[src/rtl/ofs_plat_host_chan_rx_tlp_sequencer_pkg.sv]
// ofs_plat_host_chan_rx_tlp_sequencer_pkg: header length decode shared by the host-channel gasket
package ofs_plat_host_chan_rx_tlp_sequencer_pkg;
  typedef enum logic {IDLE, DATA} state_t;
  localparam int BEAT_W = 14;
  localparam int HAS_DATA_BIT = 6;
  function automatic logic [23:0] hdr_bytes(input logic dm, input logic [9:0] len_l,
                                            input logic [1:0] len_m, input logic [11:0] len_h);
    return dm ? {len_h, len_m, len_l} : {11'd0, len_l == 10'd0, len_l, 2'b00};
  endfunction
  function automatic logic [BEAT_W-1:0] exp_beats(input logic [23:0] bytes, input int bpb);
    logic [BEAT_W-1:0] n;
    n = BEAT_W'((25'(bytes) + 25'(bpb) - 25'd1) / 25'(bpb));
    return n == '0 ? BEAT_W'(1) : n;
  endfunction
endpackage

[src/rtl/ofs_plat_host_chan_rx_tlp_seq_skid.sv]
// ofs_plat_host_chan_rx_tlp_seq_skid: 2-entry registered skid buffer
module ofs_plat_host_chan_rx_tlp_seq_skid #(
  parameter int W = 8
) (
  input  logic         clk,
  input  logic         reset,
  input  logic         enq_valid,
  output logic         enq_ready,
  input  logic [W-1:0] enq_data,
  output logic         deq_valid,
  input  logic         deq_ready,
  output logic [W-1:0] deq_data
);
  logic [W-1:0] mem [2];
  logic wr, rd, push, pop;
  logic [1:0] cnt;
  assign enq_ready = cnt != 2'd2;
  assign deq_valid = cnt != 2'd0;
  assign deq_data = mem[rd];
  assign push = enq_valid & enq_ready;
  assign pop = deq_valid & deq_ready;
  always_ff @(posedge clk) begin
    if (reset) begin
      mem <= '{default: '0};
      wr <= 1'b0;
      rd <= 1'b0;
      cnt <= 2'd0;
    end else begin
      if (push) mem[wr] <= enq_data;
      wr <= wr ^ push;
      rd <= rd ^ pop;
      cnt <= cnt + {1'b0, push} - {1'b0, pop};
    end
  end
endmodule

[src/rtl/ofs_plat_host_chan_rx_tlp_sequencer.sv]
// ofs_plat_host_chan_rx_tlp_sequencer: re-pairs RX headers with their payload and checks payload length
module ofs_plat_host_chan_rx_tlp_sequencer
  import ofs_plat_host_chan_rx_tlp_sequencer_pkg::*;
#(
  parameter int TDATA_WIDTH = 512,
  parameter int HDR_WIDTH = 256,
  parameter int ERR_CNT_WIDTH = 16
) (
  input  logic                       clk,
  input  logic                       reset,
  input  logic                       hdr_tvalid,
  output logic                       hdr_tready,
  input  logic [HDR_WIDTH-1:0]       hdr_tdata,
  input  logic                       hdr_tuser,
  input  logic                       data_tvalid,
  output logic                       data_tready,
  input  logic [TDATA_WIDTH-1:0]     data_tdata,
  input  logic [TDATA_WIDTH/8-1:0]   data_tkeep,
  input  logic                       data_tlast,
  output logic                       out_tvalid,
  input  logic                       out_tready,
  output logic [HDR_WIDTH-1:0]       out_hdr,
  output logic                       out_dm_mode,
  output logic [TDATA_WIDTH-1:0]     out_data,
  output logic [TDATA_WIDTH/8-1:0]   out_keep,
  output logic                       out_sop,
  output logic                       out_eop,
  output logic                       out_err_len,
  output logic [ERR_CNT_WIDTH-1:0]   err_count
);
  localparam int KW = TDATA_WIDTH / 8;
  localparam int PW = HDR_WIDTH + 1 + TDATA_WIDTH + KW + 3;
  state_t state;
  logic [BEAT_W-1:0] beat_cnt, exp_q, exp_hdr, beat_num, exp_cur;
  logic space, idle, has_data, hdr_pop, data_pop, push, eop, err;
  logic [TDATA_WIDTH-1:0] data;
  logic [KW-1:0] keep;
  logic [PW-1:0] pkt_out;
  assign idle = state == IDLE;
  assign has_data = hdr_tdata[HAS_DATA_BIT];
  assign exp_hdr = exp_beats(hdr_bytes(hdr_tuser, {hdr_tdata[17:16], hdr_tdata[31:24]},
                                       hdr_tdata[19:18], hdr_tdata[43:32]), KW);
  assign hdr_tready = ~reset & space & idle & (~has_data | data_tvalid);
  assign data_tready = ~reset & space & (~idle | (hdr_tvalid & has_data));
  assign hdr_pop = hdr_tvalid & hdr_tready;
  assign data_pop = data_tvalid & data_tready;
  assign push = hdr_pop | data_pop;
  assign eop = data_pop ? data_tlast : 1'b1;
  assign data = data_pop ? data_tdata : '0;
  assign keep = data_pop ? data_tkeep : '0;
  assign beat_num = idle ? BEAT_W'(1) : beat_cnt + BEAT_W'(1);
  assign exp_cur = idle ? exp_hdr : exp_q;
  assign err = data_pop & data_tlast & (beat_num != exp_cur);
  always_ff @(posedge clk) begin
    if (reset) begin
      state <= IDLE;
      beat_cnt <= '0;
      exp_q <= '0;
      err_count <= '0;
    end else begin
      if (data_pop) begin
        state <= data_tlast ? IDLE : DATA;
        beat_cnt <= beat_num;
        exp_q <= exp_cur;
      end
      if (err && ~&err_count) err_count <= err_count + ERR_CNT_WIDTH'(1);
    end
  end
  ofs_plat_host_chan_rx_tlp_seq_skid #(.W(PW)) skid (
    .clk(clk),
    .reset(reset),
    .enq_valid(push),
    .enq_ready(space),
    .enq_data({hdr_tdata, hdr_tuser, data, keep, idle, eop, err}),
    .deq_valid(out_tvalid),
    .deq_ready(out_tready),
    .deq_data(pkt_out)
  );
  assign {out_hdr, out_dm_mode, out_data, out_keep, out_sop, out_eop, out_err_len} = pkt_out;
endmodule

[config.mk]
export PLATFORM = ihp-sg13g2
export DESIGN_NAME = ofs_plat_host_chan_rx_tlp_sequencer
export DESIGN_NICKNAME = d
export VERILOG_FILES = /design/src/rtl/ofs_plat_host_chan_rx_tlp_sequencer_pkg.sv /design/src/rtl/ofs_plat_host_chan_rx_tlp_seq_skid.sv /design/src/rtl/ofs_plat_host_chan_rx_tlp_sequencer.sv
export SDC_FILE = /design/constraint.sdc
export NUM_CORES = 2
export LEC_CHECK = 0
export BUFFER_PORTS_ARGS = -buffer_cell sg13g2_buf_2
export CAP_MARGIN = 20
export CORE_MARGIN = 30
export CORE_UTILIZATION = 45
export CTS_CLUSTER_SIZE = 7
export DETAILED_ROUTE_END_ITERATION = 10
export GPL_TIMING_DRIVEN = 0
export MAX_ROUTING_LAYER = Metal4
export PLACE_DENSITY = 0.68
export SKIP_LAST_GASP = 1
export SYNTH_ARGS = -nofsm -noshare
export SYNTH_HDL_FRONTEND = slang
export SYNTH_SLANG_ARGS = --single-unit
[constraint.sdc]
create_clock -name clk -period 5.4 [get_ports clk]
set_clock_uncertainty 0.1 [all_clocks]
set_input_delay 1.08 -clock clk [delete_from_list [all_inputs] [get_ports clk]]
set_output_delay 1.08 -clock clk [all_outputs]
set_load 0.03 [all_outputs]
Yosys cells after proc, flatten, opt, wreduce, memory -nomap -nowiden:

Index checks and enable logic that the tools add are counted.

* $add $sub $neg: 6
* magnitude comparators: 3
* equality and inequality tests: 2
* multiplexer cells: 14
* bitwise gates (word level): 21
* reduce and logical (&&, ||, !) cells: 7

Operators by type and width (count)
* 2-to-1 mux 836 bit: 4
* bitwise mux 1672 bit: 1
* demux 836 bit (select 1 bit): 1
* 2-to-1 mux 512 bit: 1
* 2-to-1 mux 64 bit: 1
* 2-to-1 mux 14 bit: 3
* adder 20 x 7 -> 20 bit (second input constant): 1
* 2-to-1 mux 20 bit: 1
* subtractor 20 x 1 -> 20 bit (second input constant): 1
* adder 16 x 1 -> 16 bit (second input constant): 1
* AND reduction 16 bit: 1
* adder 14 x 1 -> 14 bit (second input constant): 1
* zero test 14 bit: 1
* inequality test 14 bit: 1
* bitwise AND 1 bit: 11
* zero test 10 bit: 1
* greater-or-equal comparator 2 bit (second input constant): 2
* inverter 1 -> 2 bit: 2
* inverter 1 bit: 3
* bitwise OR 1 bit: 3
* adder 2 x 1 -> 2 bit: 1
* logical AND 1 bit: 2
* less-than comparator 2 x 1 -> 1 bit (second input constant): 1
* 2-to-1 mux 1 bit: 2
* other kinds (5): 6

* flip-flop bits (word level): 1721
* input bits: 839
* output and inout port bits: 855
* word-level logic and storage cells: 62

Depth between registers and ports, before layout:

* depth after elaboration: 10
* gate-level depth with buffers: 16
* gate-level depth less buffers: 9

Modules after synthesis:

From an unflattened synthesis, not the netlist that was laid out.

* cells, all modules: 8414
* area total of the unflattened synthesis: 173260.0 sq um

By module, submodules not included
* ofs_plat_host_chan_rx_tlp_seq_skid: instances 1, cells an instance 7308, area an instance 161127.8 sq um, seq. area each 82105.2 sq um
* ofs_plat_host_chan_rx_tlp_sequencer: instances 1, cells an instance 1106, area an instance 12132.2 sq um, seq. area each 2204.5 sq um

Worst setup path after synthesis:

No wires, ideal clock.

* path kind: input-to-reg
* start point: input port reset
* end point: register skid.mem[691] (netlist name)
* setup time: 0.118 ns
* arrival time: 2.658 ns
* required time: 5.182 ns
* setup slack: 2.524 ns
* stages on the path: 13
* buffers on the path: 7
* path through: buf_1 nor4_1 a21oi_1 buf_4 nor2_1 buf_4 nor2_1 buf_4 buf_8 buf_4 buf_8 a22oi_1 inv_1

* longest elaborated chain between the ends: 7
* elaborated cells between the ends (all ways): 9
* those cells by class: bitwise (9)

RTL lines
* from (decl): line ofs_plat_host_chan_rx_tlp_sequencer.sv:10 `input logic reset,`
* inverter 1 bit: line ofs_plat_host_chan_rx_tlp_sequencer.sv:43 `assign hdr_tready = ~reset & space & idle & (~has_data | data_tvalid);`
* bitwise AND 1 bit (3 in a row): line ofs_plat_host_chan_rx_tlp_sequencer.sv:43
* net hdr_tready: line ofs_plat_host_chan_rx_tlp_sequencer.sv:12 `output logic hdr_tready,`
* bitwise AND 1 bit: line ofs_plat_host_chan_rx_tlp_sequencer.sv:45 `assign hdr_pop = hdr_tvalid & hdr_tready;`
* bitwise OR 1 bit: line ofs_plat_host_chan_rx_tlp_sequencer.sv:47 `assign push = hdr_pop | data_pop;`
* bitwise AND 1 bit: line ofs_plat_host_chan_rx_tlp_seq_skid.sv:20 `assign push = enq_valid & enq_ready;`
* to (signal, indexed assignment): line ofs_plat_host_chan_rx_tlp_seq_skid.sv:29 `if (push) mem[wr] <= enq_data;`
* to (decl): line ofs_plat_host_chan_rx_tlp_seq_skid.sv:14 `logic [W-1:0] mem [2];`

The timed path passes the listed nets, and every way through them passes these cells.
A chain may end at the register's enable or synchronous reset.

Final worst setup path:

* start point: register skid.rd
* end point: output port out_keep[7]

* longest elaborated chain between the ends: 4

RTL lines
* from (decl): line ofs_plat_host_chan_rx_tlp_seq_skid.sv:15 `logic wr, rd, push, pop;`
* from (signal assigned): line ofs_plat_host_chan_rx_tlp_seq_skid.sv:31 `rd <= rd ^ pop;`
* inverter 1 -> 2 bit (implied by the code): line ofs_plat_host_chan_rx_tlp_seq_skid.sv:19 `assign deq_data = mem[rd];`
* 2-to-1 mux 836 bit (implied by the code) (3 in a row): line ofs_plat_host_chan_rx_tlp_seq_skid.sv:19
* to (decl): line ofs_plat_host_chan_rx_tlp_sequencer.sv:25 `output logic [TDATA_WIDTH/8-1:0] out_keep,`

No other way between the ends. The select of a mux whose other input is x is not followed.

==> impl_metrics.py <==
metrics = {
    "run_status": {
        "status": "finished, violations left",
        "violations": "max-fanout violations",
    },
    "synth": {
        "yosysWarnings": 1,
        "postSynthCellCount": 7230,
        "synth-seq-cells": 1721,
        "syn_area_per_cell_um2": 19.4,
        "synth_top_area_share_pct": 60.2,
        "synth_flop_cell": "dfrbpq_1",
        "syn-cell-area_um2": 140000,
        "yosys.cell_types.count": 39,
        "yosysSeqAreaShare_pct": 60.2,
        "synth.area.top_cells": "dfrbpq_1 60%, a22oi_1 11%, mux2_1 11%",
        "synth_top_cell_by_area": "dfrbpq_1",
    },
    "layout": {
        "layout_commonest_cell": "buf_2",
        "stdcell_area_um2": 187000,
        "final_cell_count_no_fill": 11500,
        "nets": 12300,
        "area_growth_pct": 33.5,
        "layout-drive-gt1-share_pct": 20.4,
        "final_cell_mix": "1880 x buf_2, 1721 x dfrbpq_1, 1721 x tiehi",
        "postLayoutCoreUtil_pct": 60.4,
    },
    "clock_tree": {
        "cts_buffer_depth": 4,
        "postCtsSetupBuffers": 0,
        "hold_buffers": 0,
        "path_clk_slew_ns": 0.02,
        "h-tree-depth": 6,
        "ctsResizeCount": 0,
        "cts-buffers-inserted": 327,
        "clock-sinks": 1721,
        "cts_tree": "done",
        "clk_latency_ns": 0.46,
        "cts_root_buf": "buf_16",
    },
    "floorplanning": {
        "tapCellCount": 0,
        "fp.dieW_um": 618,
        "core_um2": 310000,
        "io_pins": 1694,
        "start_util_pct": 45.2,
        "die_h_um": 618,
        "die_area_um2": 382000,
        "rows": 147,
    },
    "place": {
        "dp.final_hpwl_mm": 410,
        "place.gp.congestion": 0.853,
        "dp_cells": 11200,
        "post-place-ws_ns": 1.34,
        "postPlaceCellArea_um2": 172000,
        "numPortBuffers": 1675,
    },
    "route": {
        "ant_nets": 0,
        "vias": 70500,
        "routed_wl_mm": 492,
        "drt_first_pass_iters": 5,
        "post_drt_wl_per_cell_um": 42.7,
        "via_per_inst": 6.13,
        "drtIter0Drc": 5919,
        "route.detailed.drc": 0,
    },
    "flow_run": {
        "cap_violations": 0,
    },
    "global_route": {
        "grt_usage_pct": 21.8,
        "grt_start_max_net_pins": 17,
        "grt_antenna_before_repair": 23,
        "overflow": 0,
        "grt_pass1_vias": 70700,
        "grt_pass1_wl_mm": 661,
    },
    "worst_setup_path": {
        "worst_setup_path_start_kind": "register",
        "crit_path_max_fanout": 8,
        "worst_ep_arrival_time_ns": 2.84,
        "cp.required_ns": 4.22,
        "rrSetupSlack_ns": 2.41,
        "path_class": "register to primary output",
        "critPathCaptureType": "primary output",
    },
    "timing": {
        "min_period_ns": 4.02,
        "fanout_violations": 1,
        "rsz0062_at_grt": "false",
        "hold_violations": 0,
        "finalCritPeriodShare_pct": 74.5,
        "hold_ws_ns": 0.188,
        "maxSlewHeadroom_pct": 76.3,
        "setup_tns_ns": 0,
        "slew_violations": 0,
        "worstMarginPinSlew_ns": 0.594,
        "worst_slack_ns": 1.38,
        "setup_viol": 0,
        "fmax_ghz": 0.248,
    },
    "power_and_ir_drop": {
        "power_mw": 34.2,
        "peakVddDrop_v": 0.00644,
        "power.density_nw_per_um2": 183,
        "p_leak_nw": 8890,
    },
    "worst_hold_path": {
        "min_path_type": "register to register",
    },
}
## cells by family (layout without fill, tap and decap cells)
| group | after synthesis | after routing | synth area share (%) |
|---|---|---|---|
| buffers and inverters | 1524 | 4069 | 7.90 |
| AOI/OAI and AO/OA | 1767 | 1767 | 13.3 |
| DFF | 1721 | 1721 | 60.2 |
| muxes | 854 | 854 | 11.1 |
| and+or+nand+nor | 1334 | 1334 | 7.23 |
| xor gates and xnor gates | 29 | 29 | 0.300 |
| other | 1 | 1734 | 0.00518 |
## critical path, stage by stage (launching register included)
cell      delay, ns
dfrbpq_1       0.16
buf_1          0.26
buf_1          0.54
buf_1          0.30
buf_1          0.24
buf_1          0.36
mux2_1         0.33
buf_2          0.18
## cell type report
class	instances	area (µm²)
plain buffers	676	6460
inverters	848	4620
diodes	13	70.8
clock buffers	337	15300
tie cells	1721	12500
flip-flops and latches	1721	84300
clock inverters	1	5.44
fillers	15800	123000
repair buffers	2207	19100
multi-input cells	3984	44800
## cells in the mapped netlist (all sizes together), types with 3 or more instances
| library cell | instances |
|---|---|
| a21o | 11 |
| a21oi | 290 |
| a221oi | 7 |
| a22oi | 1430 |
| and2 | 8 |
| and3 | 8 |
| and4 | 6 |
| buf | 675 |
| dfrbpq | 1721 |
| inv | 848 |
| mux2 | 854 |
| nand2 | 549 |
| nand2b | 10 |
| nand3 | 26 |
| nand3b | 4 |
| nand4 | 8 |
| nor2 | 645 |
| nor2b | 19 |
| nor3 | 28 |
| nor4 | 10 |
| o21ai | 29 |
| or2 | 3 |
| or3 | 9 |
| xnor2 | 21 |
| xor2 | 8 |
## flip-flops by register name, indices dropped and copies added, names as in the netlist
register and count:
skid.mem 1672, err_count 16, beat_cnt 14, exp_q 14, skid.cnt 2, skid.rd 1
skid.wr 1, state 1
## layer usage
layer   wire (µm)  GRT usage (%)  part of all wire [%]  up-vias
Metal4      28800           1.13                   5.9        0
Metal5          0              -                     0        -
Metal3     228000           26.4                    46     2725
Metal2     235000           36.7                    48    34600
Metal1          -              -                     -    33200
## power breakdown
part	switching [mW]	internal, mW	total [mW]
sequential	0.104	17.7	17.8
clock	4.32	9.07	13.4
combinational	1.83	1.16	2.99
total	6.26	27.9	34.2
## final timing paths
path / from / end / cells past startpoint
worst min register to register: skid.mem[2] / skid.mem[2] / 2
worst max register to register: skid.cnt[1] / skid.mem[819] / 19
worst max-delay path: skid.rd / out_keep[7] / 7
worst min-delay path: skid.mem[2] / skid.mem[2] / 2
No activity file was read; power rests on OpenSTA's default activity.
